**src/rtl/immgen_pkg.sv**
```systemverilog
// Shared immediate-select encodings and the sign-extension helper for the immgen pipeline.
// No logic of its own: no latency, no backpressure.
// Defines the constants used by imm_extract and immgen_pipe.
package immgen_pkg;

    localparam int SEL_W = 3;

    localparam logic [SEL_W-1:0] IMM_I   = 3'd0;
    localparam logic [SEL_W-1:0] IMM_S   = 3'd1;
    localparam logic [SEL_W-1:0] IMM_B   = 3'd2;
    localparam logic [SEL_W-1:0] IMM_U   = 3'd3;
    localparam logic [SEL_W-1:0] IMM_J   = 3'd4;
    localparam logic [SEL_W-1:0] IMM_Z   = 3'd5;
    localparam logic [SEL_W-1:0] IMM_SH  = 3'd6;
    localparam logic [SEL_W-1:0] IMM_RSV = 3'd7;

    // val holds a width-bit field in its low bits; the result is that field sign-extended to 64 bits.
    function automatic logic [63:0] sext(input logic [31:0] val, input int unsigned width);
        logic [63:0] wide;
        wide = {val << (32 - width), 32'b0};
        return 64'($signed(wide) >>> (64 - width));
    endfunction

endpackage

```
**src/rtl/imm_extract.sv**
```systemverilog
// Combinational immediate extraction for all RV32/RV64 base formats plus zimm and shamt.
// Latency: 0 cycles (pure combinational).
// Backpressure: none; the enclosing pipeline owns all flow control.
module imm_extract
    import immgen_pkg::*;
#(
    parameter int XLEN = 32
) (
    input  logic [31:0]      inst,
    input  logic [SEL_W-1:0] immsel,
    output logic [XLEN-1:0]  imm,
    output logic             err
);

    // The opcode field carries no immediate bits in any format.
    logic unused_opcode;
    assign unused_opcode = ^inst[6:0];

    always_comb begin
        imm = '0;
        err = 1'b0;
        case (immsel)
            IMM_I:  imm = XLEN'(sext({20'b0, inst[31:20]}, 12));
            IMM_S:  imm = XLEN'(sext({20'b0, inst[31:25], inst[11:7]}, 12));
            IMM_B:  imm = XLEN'(sext({19'b0, inst[31], inst[7], inst[30:25], inst[11:8], 1'b0}, 13));
            IMM_U:  imm = XLEN'(sext({inst[31:12], 12'b0}, 32));
            IMM_J:  imm = XLEN'(sext({11'b0, inst[31], inst[19:12], inst[20], inst[30:21], 1'b0}, 21));
            IMM_Z:  imm = XLEN'(inst[19:15]);
            // RV64 shift amounts carry one extra bit.
            IMM_SH: imm = (XLEN == 64) ? XLEN'(inst[25:20]) : XLEN'(inst[24:20]);
            default: begin
                imm = '0;
                err = 1'b1;
            end
        endcase
    end

endmodule

```
**src/rtl/immgen_pipe.sv**
```systemverilog
// Two-stage valid/ready immediate generator between decode and execute; IMMGEN_TARGET_EN adds pc+imm.
// Latency: 2 cycles from accept to out_valid; 1 entry/cycle sustained when out_ready=1.
// Backpressure: in_ready = !s1_valid | !s2_valid | out_ready; outputs hold while stalled; flush drops all.
module immgen_pipe
    import immgen_pkg::*;
#(
    parameter int XLEN  = 32,
    parameter int SEL_W = 3
) (
    input  logic             clk,
    input  logic             rst,
    input  logic             flush,
    input  logic             in_valid,
    output logic             in_ready,
    input  logic [31:0]      in_inst,
    input  logic [SEL_W-1:0] in_immsel,
    input  logic [XLEN-1:0]  in_pc,
    output logic             out_valid,
    input  logic             out_ready,
    output logic [XLEN-1:0]  out_imm,
    output logic [XLEN-1:0]  out_target,
    output logic             out_err
);

    logic [XLEN-1:0] ext_imm;
    logic            ext_err;

    imm_extract #(
        .XLEN (XLEN)
    ) u_extract (
        .inst   (in_inst),
        .immsel (in_immsel),
        .imm    (ext_imm),
        .err    (ext_err)
    );

    logic            s1_valid;
    logic            s2_valid;
    logic            s1_adv;
    logic            s2_adv;
    logic [XLEN-1:0] s1_imm;
    logic            s1_err;

    assign s2_adv    = !s2_valid || out_ready;
    assign s1_adv    = !s1_valid || s2_adv;
    assign in_ready  = s1_adv;
    assign out_valid = s2_valid;

    always_ff @(posedge clk) begin
        if (rst) begin
            s1_valid <= 1'b0;
            s2_valid <= 1'b0;
        end else if (flush) begin
            s1_valid <= 1'b0;
            s2_valid <= 1'b0;
        end else begin
            if (s1_adv) s1_valid <= in_valid;
            if (s2_adv) s2_valid <= s1_valid;
        end
    end

    // Data registers move only with their stage, so a stalled entry stays put.
    always_ff @(posedge clk) begin
        if (rst) begin
            s1_imm <= '0;
            s1_err <= 1'b0;
        end else if (s1_adv && in_valid) begin
            s1_imm <= ext_imm;
            s1_err <= ext_err;
        end
    end

    always_ff @(posedge clk) begin
        if (rst) begin
            out_imm <= '0;
            out_err <= 1'b0;
        end else if (s2_adv && s1_valid) begin
            out_imm <= s1_imm;
            out_err <= s1_err;
        end
    end

`ifdef IMMGEN_TARGET_EN
    logic [XLEN-1:0] s1_pc;
    logic [XLEN-1:0] s2_target_nxt;

    // Wraps modulo 2^XLEN; the carry is intentionally dropped.
    assign s2_target_nxt = s1_pc + s1_imm;

    always_ff @(posedge clk) begin
        if (rst) begin
            s1_pc <= '0;
        end else if (s1_adv && in_valid) begin
            s1_pc <= in_pc;
        end
    end

    always_ff @(posedge clk) begin
        if (rst) begin
            out_target <= '0;
        end else if (s2_adv && s1_valid) begin
            out_target <= s2_target_nxt;
        end
    end
`else
    logic unused_pc;
    assign unused_pc  = ^in_pc;
    assign out_target = '0;
`endif

endmodule

```
**config.mk**
```make
export PLATFORM = ihp-sg13g2
export DESIGN_NAME = immgen_pipe
export DESIGN_NICKNAME = d
export VERILOG_FILES = /design/src/rtl/immgen_pkg.sv /design/src/rtl/imm_extract.sv /design/src/rtl/immgen_pipe.sv
export SDC_FILE = /design/constraint.sdc
export NUM_CORES = 1
export LEC_CHECK = 0
export BUFFER_PORTS_ARGS = -buffer_cell sg13g2_buf_4
export CAP_MARGIN = 20
export CORE_AREA = 20 20 162 165
export DETAILED_ROUTE_END_ITERATION = 6
export DIE_AREA = 0 0 182 185
export GPL_TIMING_DRIVEN = 0
export PLACE_DENSITY_LB_ADDON = 0.08
export SLEW_MARGIN = 20
export SYNTH_ARGS = -nofsm -noshare
export SYNTH_HDL_FRONTEND = slang
export SYNTH_SLANG_ARGS = --single-unit
```
**constraint.sdc**
```tcl
create_clock -name clk -period 2.7 [get_ports clk]
set_input_delay 0.135 -clock clk [delete_from_list [all_inputs] [get_ports clk]]
set_output_delay 0.135 -clock clk [all_outputs]
set_load 0.02 [all_outputs]
```
==> metrics.cfg, run 1 <==
[clocking]
cts_hold_buf=2
cts_buffers=17
cts_max_level=4
post_cts.repair.setup_buffers=0
cts_sinks=68
clockBufferDepth=2
clock_latency_ns=0.29
cts_resized=0
clock-root-buffer=buf_8
path_clk_slew_ns=0.03
cts_tree=built

[sta]
hold_viol=0
slew_viol_final=0
max_freq_ghz=0.6919
setup_violations=0
rsz0062_at_grt=no
finalCritPeriodShare=0.5353
post-route-min-period_ns=1.445
max_slew_margin=0.8962
fin_setup_tns_ns=0
skew_ns=0.003149
drv_fanout=1
worst_pin_slew_ns=0.2603

[flow_run]
cap_violations=0

[synth]
synth_area_mm2=0.005955
synth-seq-cells=68
synth_top_flop_cell=dfrbpq_1
syn_area_per_cell_um2=16.14
synthCells=369
seq_area_frac_synth=0.5594
ys.warnings.count=1
ys_types=28

[final_layout]
drive_gt1_frac=0.1667
stdcell_count=588
antenna_cells=0
areaGrowthSynthToFinish_pct=45.06
multi_input_area_mm2=0.002065
fill_cells=1250
nets=650
seq_area_mm2=0.003331

[route]
wl_metal3_um=7076
routedWlPerCell_um=24.90
drt_iter0_drc=121
drtPass1Iterations=4
wl_metal4_um=271
detail-route-antenna-nets=0
drt-total-wl_um=14640
top_layer_used=Metal4
via_per_inst=4.964
wl_metal2_um=7292
dr_total_vias=2919
drcViolationCount=0

[floorplan]
dieArea_mm2=0.03367
initial_core_util=0.3007
dieWidth_um=182
core_mm2=0.01980
die_h_um=185
top_level_ports=139
taps=0
rows=37

[place]
gp_congestion=0.5632
dp_hpwl_um=12050
io_buffers=65
dp.cells=557

[global_routing]
antenna_found_initial=0
overflow=0
grt_pass1_wl_um=22440
grt_max_degree=17
grt_pass1_vias=3248
grt_usage=0.06180

[worst_setup_path]
cpMaxStageDelayCell=nand3b_1
worstPathArrival_ns=1.61
crit_path_end_kind=register
crit_chain=nand3b_1, and2_1, buf_8, buf_1, nand4_1, buf_8, buf_1, nand3_1
max_stage_delay_ns=0.25
cp_max_fo=8
critPathKind=reg -> reg
worstPathRequired_ns=2.86
start_kind=register

[power_and_ir_drop]
p_leak_nw=743.6
combPwrFrac=0.064
p_sw_w=0.0004985
p_sw_frac=0.1732
cellPowerDensity_mw_per_mm2=333.2
power_frac_seq=0.493
power_w=0.002878
ir_drop_mv=4.968
clkPwrFrac=0.443
intPower_w=0.002379

[run_status]
violations=max-fanout violations
outcome=finished, violations left

[min_path]
hold_class=in -> reg

[cell type report]
type	count	share of cell area
timing repair buffer	92	0.1340
sequential	68	0.3856
multi-input combinational	235	0.2390
clock buffer	17	0.08675
clock inverter	12	0.007561
buffer	60	0.06049
tie	100	0.08402
inverter	4	0.002520
[power groups by stage]
stage               combinational [W]  sequential, W  clock (W)
finish                       0.000184        0.00142    0.00128
global route                 0.000206        0.00142    0.00134
CTS                          0.000181        0.00142    0.00130
detailed placement           0.000178        0.00143          0
global placement             0.000170        0.00143          0
floorplan                    0.000104        0.00143          0
[placed cells by master (no fill, tap or decap), types with 16 or more instances in the layout]
master / count
tielo: 32
tiehi: 68
nand2_1: 89
dfrbpq_1: 68
buf_4: 68
a21oi_1: 58
buf_16: 16
buf_1: 70
inv_1: 16
nand3_1: 30
[registers in the layout, summed over array words and instances, names as in the netlist]
name / flops
out_valid: 1
s1_valid: 1
s1_err: 1
out_imm: 32
out_err: 1
s1_imm: 32
[synthesized netlist by cell type (3+ instances only)]
master     n  area (um^2)
and2_1     3        27.22
buf_4      3        43.55
buf_1     45        326.6
buf_2      9        81.65
inv_1      4        21.77
nand2b_1   3        27.22
dfrbpq_1  68         3331
nand2_1   89        645.9
a21oi_1   58        526.2
a221oi_1   5        72.58
nand3b_1   4        50.80
buf_8      3        70.76
nand3_1   30        272.2
a22oi_1    8        86.79
and3_1     4        50.80
o21ai_1   15        136.1
nor2b_1    4        36.29
[per-layer routing]
metal / track usage / vias to the layer above
Metal5: 0 / -
Metal4: 0 / 0
Metal3: 0.1078 / 36
Metal1: - / 1610
Metal2: 0.1436 / 1273
[path summary, 6_finish.rpt]
path	start	to	slack, ns	cells past startpoint
setup / recovery	s1_valid$_SDFFE_PP0P_	s1_imm[26]$_SDFFE_PP0P_	1.25	8
hold / removal	in_inst[26]	s1_imm[6]$_SDFFE_PP0P_	0.03	3
setup reg to reg	s1_valid$_SDFFE_PP0P_	s1_imm[26]$_SDFFE_PP0P_	1.25	8
hold reg to reg	s1_imm[31]$_SDFFE_PP0P_	out_imm[31]$_SDFFE_PP0P_	0.29	2
[metrics by stage]
stage	area [um^2]	utilization	hold WS, ns	setup slack, ns
after floorplan	6666	-	0.1931	1.622
after global placement	7610	0.3842	0.2756	1.559
after detailed placement	7791	0.3934	0.2688	1.263
after CTS	8638	0.4362	0.02177	1.250
after global routing	8638	0.4362	0.02440	1.146
final	8638	0.4362	0.03360	1.255
[worst max-delay path, delay by kind of cell, from the launching register on]
kind | cells | cell delay (ns)
buffers and inverters | 4 | 0.47
flip-flops | 1 | 0.20
AND/OR/NAND/NOR | 4 | 0.63
[cell families after synthesis]
family                    share of synthesized area
and+or+nand+nor                              0.2032
AOI/OAI and AO/OA                            0.1380
DFF                                          0.5594
buffers and inverters                       0.09141
other                                      0.002438
xor gates and xnor gates                   0.002438
muxes                                      0.003047
No activity file was read; power rests on OpenSTA's default activity.
==> run 2: changes to the inputs <==
ABC_AREA = 1   (was unset)
CORE_AREA = 20 20 163 166   (was 20 20 162 165)
DIE_AREA = 0 0 183 186   (was 0 0 182 185)
clock period = 1.2 ns   (was 2.7 ns; I/O delays follow)
==> metrics.cfg, run 2 <==
[min_path]
hold_depth=3
hold_class=in -> reg
hold_end=s1_imm[3]$_SDFFE_PP0P_
hold_start=in_inst[23]

[run_status]
outcome=finished, violations left
violations=max-fanout violations

[route]
drt_iter0_drc=101
wl_metal2_um=8116
drcViolationCount=0
drt-total-wl_um=14980
routedWlPerCell_um=23.92
detail-route-antenna-nets=0
via_per_inst=4.767
dr_total_vias=2984
drtPass1Iterations=4
wl_metal4_um=112
wl_metal3_um=6713

[final_layout]
nets=688
areaGrowthSynthToFinish_pct=50.12
final_util=0.4530
stdcell_area_mm2=0.009032
stdcell_count=626
final_cell_mix=buf_4 (73), a21oi_1 (72), dfrbpq_1 (68), tiehi (68), buf_1 (58)
top_regs=out_imm x32, s1_imm x32
drive_gt1_frac=0.1789
antenna_cells=0
fill_cells=1237
final_common_cell=buf_4

[worst_setup_path]
start_kind=input port
cpMaxStageDelayCell=dlygate4sd3_1
crit_path_end_kind=register
reg2reg_from=out_valid$_SDFFE_PP0P_
worstPathRequired_ns=1.36
worstPathArrival_ns=1.31
crit_chain=dlygate4sd3_1, buf_4, inv_2, nand3_1, buf_4, nand2_2, nor2_1, nand2_2, buf_8, buf_2, a21oi_1
max_stage_delay_ns=0.35
r2r_setup_slack_ns=0.09
worstRegToRegCells=8
critPathKind=in -> reg
worstReg2RegEnd=s1_imm[30]$_SDFFE_PP0P_
cp_max_fo=8

[power_and_ir_drop]
ir_drop_mv=11.93
cellPowerDensity_mw_per_mm2=740.0
p_leak_nw=737.0

[clocking]
path_clk_slew_ns=0.03
cts_sinks=68
clock-root-buffer=buf_8
clockBufferDepth=2
cts_max_level=4
cts_tree=built
clock_latency_ns=0.29
cts_buffers=17

[sta]
drv_fanout=1
hold_viol=0
setup_violations=0
max_slew_margin=0.8840
max_freq_ghz=0.8671
post-route-min-period_ns=1.153
slew_viol_final=0
worst_pin_slew_ns=0.2907
finalCritPeriodShare=0.9611
skew_ns=0.005025
rsz0062_at_grt=no

[floorplan]
top_level_ports=139
dieArea_mm2=0.03404
dieWidth_um=183
rows=37
taps=0
initial_core_util=0.3018
core_mm2=0.01994
die_h_um=186

[synth]
synth_top_area_share=0.5537
synth_top_flop_cell=dfrbpq_1
seq_area_frac_synth=0.5537
yosysMostFrequentCell=a21oi_1
ys.warnings.count=1
ys_types=22
synth_area_mm2=0.006017
synthCells=394
synthTopCellsByCount=a21oi_1 (73), dfrbpq_1 (68), o21ai_1 (48)
synth-seq-cells=68
synth_area_leaders=dfrbpq_1 (55%), a21oi_1 (11%), o21ai_1 (7.2%)
syn_area_per_cell_um2=15.27
synth.largest_area_cell=dfrbpq_1

[global_routing]
grt_pass1_vias=3241
antenna_found_initial=0
overflow=0
grt_max_degree=17
grt_pass1_wl_um=22800
grt_usage=0.06182

[place]
dpl_cell_area_mm2=0.007853
dp.cells=581
io_buffers=66
dp_hpwl_um=12170
gp_congestion=0.5323

[flow_run]
cap_violations=0

[run 2: changes by cell type in the layout (fill, tap and decap cells not counted), sizes merged, moves of 16 or more]
cell | previous run | this run
inv | 16 | 55
nor2 | 3 | 19
nor2b | 4 | 24
o21ai | 15 | 48
nand3 | 30 | 8
a21oi | 58 | 74
nand2 | 89 | 38
[run 2: critical path, delay by kind of cell]
family                 cells  cell delay (ns)
buffers and inverters      6             0.79
AOI/OAI and AO/OA          1             0.10
and+or+nand+nor            4             0.36
[run 2: power by group]
part | internal [W] | switching [W] | total, W
clock | 0.00202 | 0.000848 | 0.00287
combinational | 0.000252 | 0.000311 | 0.000563
sequential | 0.00321 | 0.0000392 | 0.00325
[run 2: worst max-delay path by stage]
stage / startpoint / to / cells past startpoint
after floorplan: out_valid$_SDFFE_PP0P_ / s1_imm[21]$_SDFFE_PP0P_ / 8
after global placement: out_valid$_SDFFE_PP0P_ / s1_imm[2]$_SDFFE_PP0P_ / 8
after detailed placement: out_valid$_SDFFE_PP0P_ / s1_imm[19]$_SDFFE_PP0P_ / 9
after CTS: out_ready / out_imm[13]$_SDFFE_PP0P_ / 10
after global routing: out_ready / s1_imm[14]$_SDFFE_PP0P_ / 12
final: out_ready / s1_imm[30]$_SDFFE_PP0P_ / 11
[run 2: through the flow]
| stage | power [W] | setup WS (ns) | hold slack, ns | TNS, ns |
|---|---|---|---|---|
| 6_report | 0.006684 | 0.04673 | 0.01643 | 0 |
| 5_1_grt | 0.006921 | 0.003288 | 0.02300 | 0 |
| 4_1_cts | 0.006737 | 0.02987 | 0.02043 | 0 |
| 3_5_place_dp | 0.003780 | -0.3371 | 0.2386 | -9.229 |
| 3_3_place_gp | 0.003759 | 0.1076 | 0.2395 | 0 |
| 2_1_floorplan | 0.003553 | 0.2303 | 0.1658 | 0 |
[run 2: repair_timing]
| action | 4_1_cts | 5_1_grt |
|---|---|---|
| pin swaps | 3 | 2 |
| hold buffers | 14 | 0 |
| hold endpoints to repair | 14 | 0 |
| setup buffers | 1 | 2 |
| gates resized for setup | 21 | 6 |
| setup endpoints to repair | 56 | 41 |
[run 2: logic make-up after synthesis]
logic type,share of synthesized area
AND/OR/NAND/NOR,0.1417
other,0.002413
buffers and inverters,0.1155
AO/OA/AOI/OAI,0.1867
flip-flops,0.5537
[run 2: routing by layer]
layer / GRT usage / vias up / share of wire
Metal1: - / 1669 / -
Metal4: 0 / 2 / 0.0075
Metal3: 0.1003 / 33 / 0.45
Metal5: 0 / - / 0.0022
Metal2: 0.1534 / 1280 / 0.54
[run 2: cell type report]
cell class	count	area, um^2	share of cell area
inverters	43	237.7	0.02632
clock buffers	17	749.3	0.08297
tie cells	100	725.8	0.08035
plain buffers	53	451.8	0.05002
multi-input cells	227	1985	0.2198
flip-flops and latches	68	3331	0.3688
repair buffers	106	1486	0.1645
clock inverters	12	65.32	0.007232
==> run 3: changes to the inputs <==
--- a/config.mk
+++ b/config.mk
@@ -14,4 +14,5 @@
 export GPL_TIMING_DRIVEN = 0
 export PLACE_DENSITY_LB_ADDON = 0.08
+export RECOVER_POWER = 100
 export SLEW_MARGIN = 20
 export SYNTH_ARGS = -nofsm -noshare
==> constraint.sdc (replaced) <==
create_clock -name clk -period 1.2 [get_ports clk]
set_input_delay 0.12 -clock clk [delete_from_list [all_inputs] [get_ports clk]]
set_output_delay 0.12 -clock clk [all_outputs]
set_load 0.02 [all_outputs]
==> metrics.cfg, run 3 (synthesis gave the netlist of run 2 again) <==
[clocking]
cts_tree=built
cts_sinks=68
cts_buffers=17
clockBufferDepth=2
clock-root-buffer=buf_8
path_clk_slew_ns=0.03
clock_latency_ns=0.29
cts_max_level=4

[global_routing]
overflow=0
antenna_found_initial=0
grt_pass1_vias=3211
grt_usage=0.06153
grt_max_degree=17
grt_pass1_wl_um=22630

[route]
detail-route-antenna-nets=0
dr_total_vias=2969
routedWlPerCell_um=24.14
drt_iter0_drc=73
wl_metal3_um=6754
drcViolationCount=0
via_per_inst=4.796
drtPass1Iterations=4
wl_metal4_um=141
wl_metal2_um=8012
drt-total-wl_um=14940

[worst_setup_path]
crit_path_start=out_valid$_SDFFE_PP0P_
critPathKind=reg -> reg
cp_max_fo=8
crit_path_end_kind=register
reg2reg_from=out_valid$_SDFFE_PP0P_
worstPathRequired_ns=1.36
worstRegToRegCells=8
worstPathArrival_ns=1.26
start_kind=register

[sta]
slew_viol_final=0
post-route-min-period_ns=1.106
hold_viol=0
fin_setup_tns_ns=0
finalCritPeriodShare=0.9216
rsz0062_at_grt=no
setup_slack_ns=0.09408
hold_slack_ns=0.01644
worst_pin_slew_ns=0.2928
skew_ns=0.005161
setup_violations=0
drv_fanout=1
max_freq_ghz=0.9042
max_slew_margin=0.8832

[floorplan]
dieWidth_um=183
rows=37
top_level_ports=139
taps=0
die_h_um=186
dieArea_mm2=0.03404
initial_core_util=0.3018
core_mm2=0.01994

[place]
gp_congestion=0.5323
dp_hpwl_um=12170
io_buffers=66
dpl_cell_area_mm2=0.007853
post-place-ws_ns=-0.3451

[final_layout]
fill_cells=1270
seq_area_mm2=0.003331
final_cell_mix=buf_1 (93), a21oi_1 (72), dfrbpq_1 (68), tiehi (68), inv_1 (53)
nets=681
antenna_cells=0
final_util=0.4343
stdcell_area_mm2=0.008658
areaGrowthSynthToFinish_pct=43.91
final_common_cell=buf_1
drive_gt1_frac=0.1244
top_regs=out_imm x32, s1_imm x32
multi_input_area_mm2=0.001985

[min_path]
hold_class=in -> reg
hold_start=in_inst[12]
hold_depth=3

[run_status]
outcome=finished, violations left
violations=max-fanout violations

[power_and_ir_drop]
p_leak_nw=748.3
cellPowerDensity_mw_per_mm2=766.2
ir_drop_mv=11.93

[flow_run]
cap_violations=0

==> run 3: cell count changes in the layout (fill, tap and decap cells not counted) <==
cell and delta:
buf_1 +35, dlygate4sd3_1 -7, buf_4 -36, buf_2 +1
==> run 3: area by class of cell <==
type | count | share of cell area
flip-flops and latches | 68 | 0.3847
multi-input cells | 227 | 0.2293
repair buffers | 99 | 0.1285
clock buffers | 17 | 0.08655
tie cells | 100 | 0.08382
plain buffers | 53 | 0.05218
inverters | 43 | 0.02745
clock inverters | 12 | 0.007544
==> run 3: repair_timing <==
item | CTS | global route
hold buffers | 7 | 0
gates resized for setup | 21 | 6
pin swaps | 3 | 2
setup buffers | 1 | 2
endpoints found under the hold margin | 7 | 0
endpoints found under the setup margin | 56 | 40
==> run 3: report_power, final <==
group / internal [W] / total (W) / switching [W]
Clock: 0.00202 / 0.00287 / 0.000850
Combinational: 0.000206 / 0.000515 / 0.000309
Sequential: 0.00321 / 0.00325 / 0.0000363
==> run 3: per-layer routing <==
metal   vias up  share of wire  global-route usage
Metal5        -         0.0022                   0
Metal4        2         0.0094                   0
Metal3       37           0.45              0.1005
Metal2     1276           0.54              0.1518
Metal1     1654              -                   -
==> run 3: worst max-delay path, stage by stage, from the launching register on <==
cell and delay, ns:
dfrbpq_1 0.19, nand3_1 0.06, buf_4 0.11, nand2_2 0.08, nor2_1 0.12, nand2_2 0.10
buf_8 0.09, buf_2 0.13, a21oi_1 0.10
==> run 3: path summary, 6_finish.rpt <==
kind / to / slack, ns
worst max-delay path: s1_imm[30]$_SDFFE_PP0P_ / 0.09
worst min-delay path: s1_imm[12]$_SDFFE_PP0P_ / 0.02
worst max register to register: s1_imm[30]$_SDFFE_PP0P_ / 0.09
worst min register to register: out_imm[3]$_SDFFE_PP0P_ / 0.28
==> run 3: stage by stage <==
stage / total power (W) / std cells
2_1_floorplan: 0.003553 / 492
3_3_place_gp: 0.003759 / 558
3_5_place_dp: 0.003780 / 581
4_1_cts: 0.006722 / 617
5_1_grt: 0.006869 / 619
6_report: 0.006634 / 619
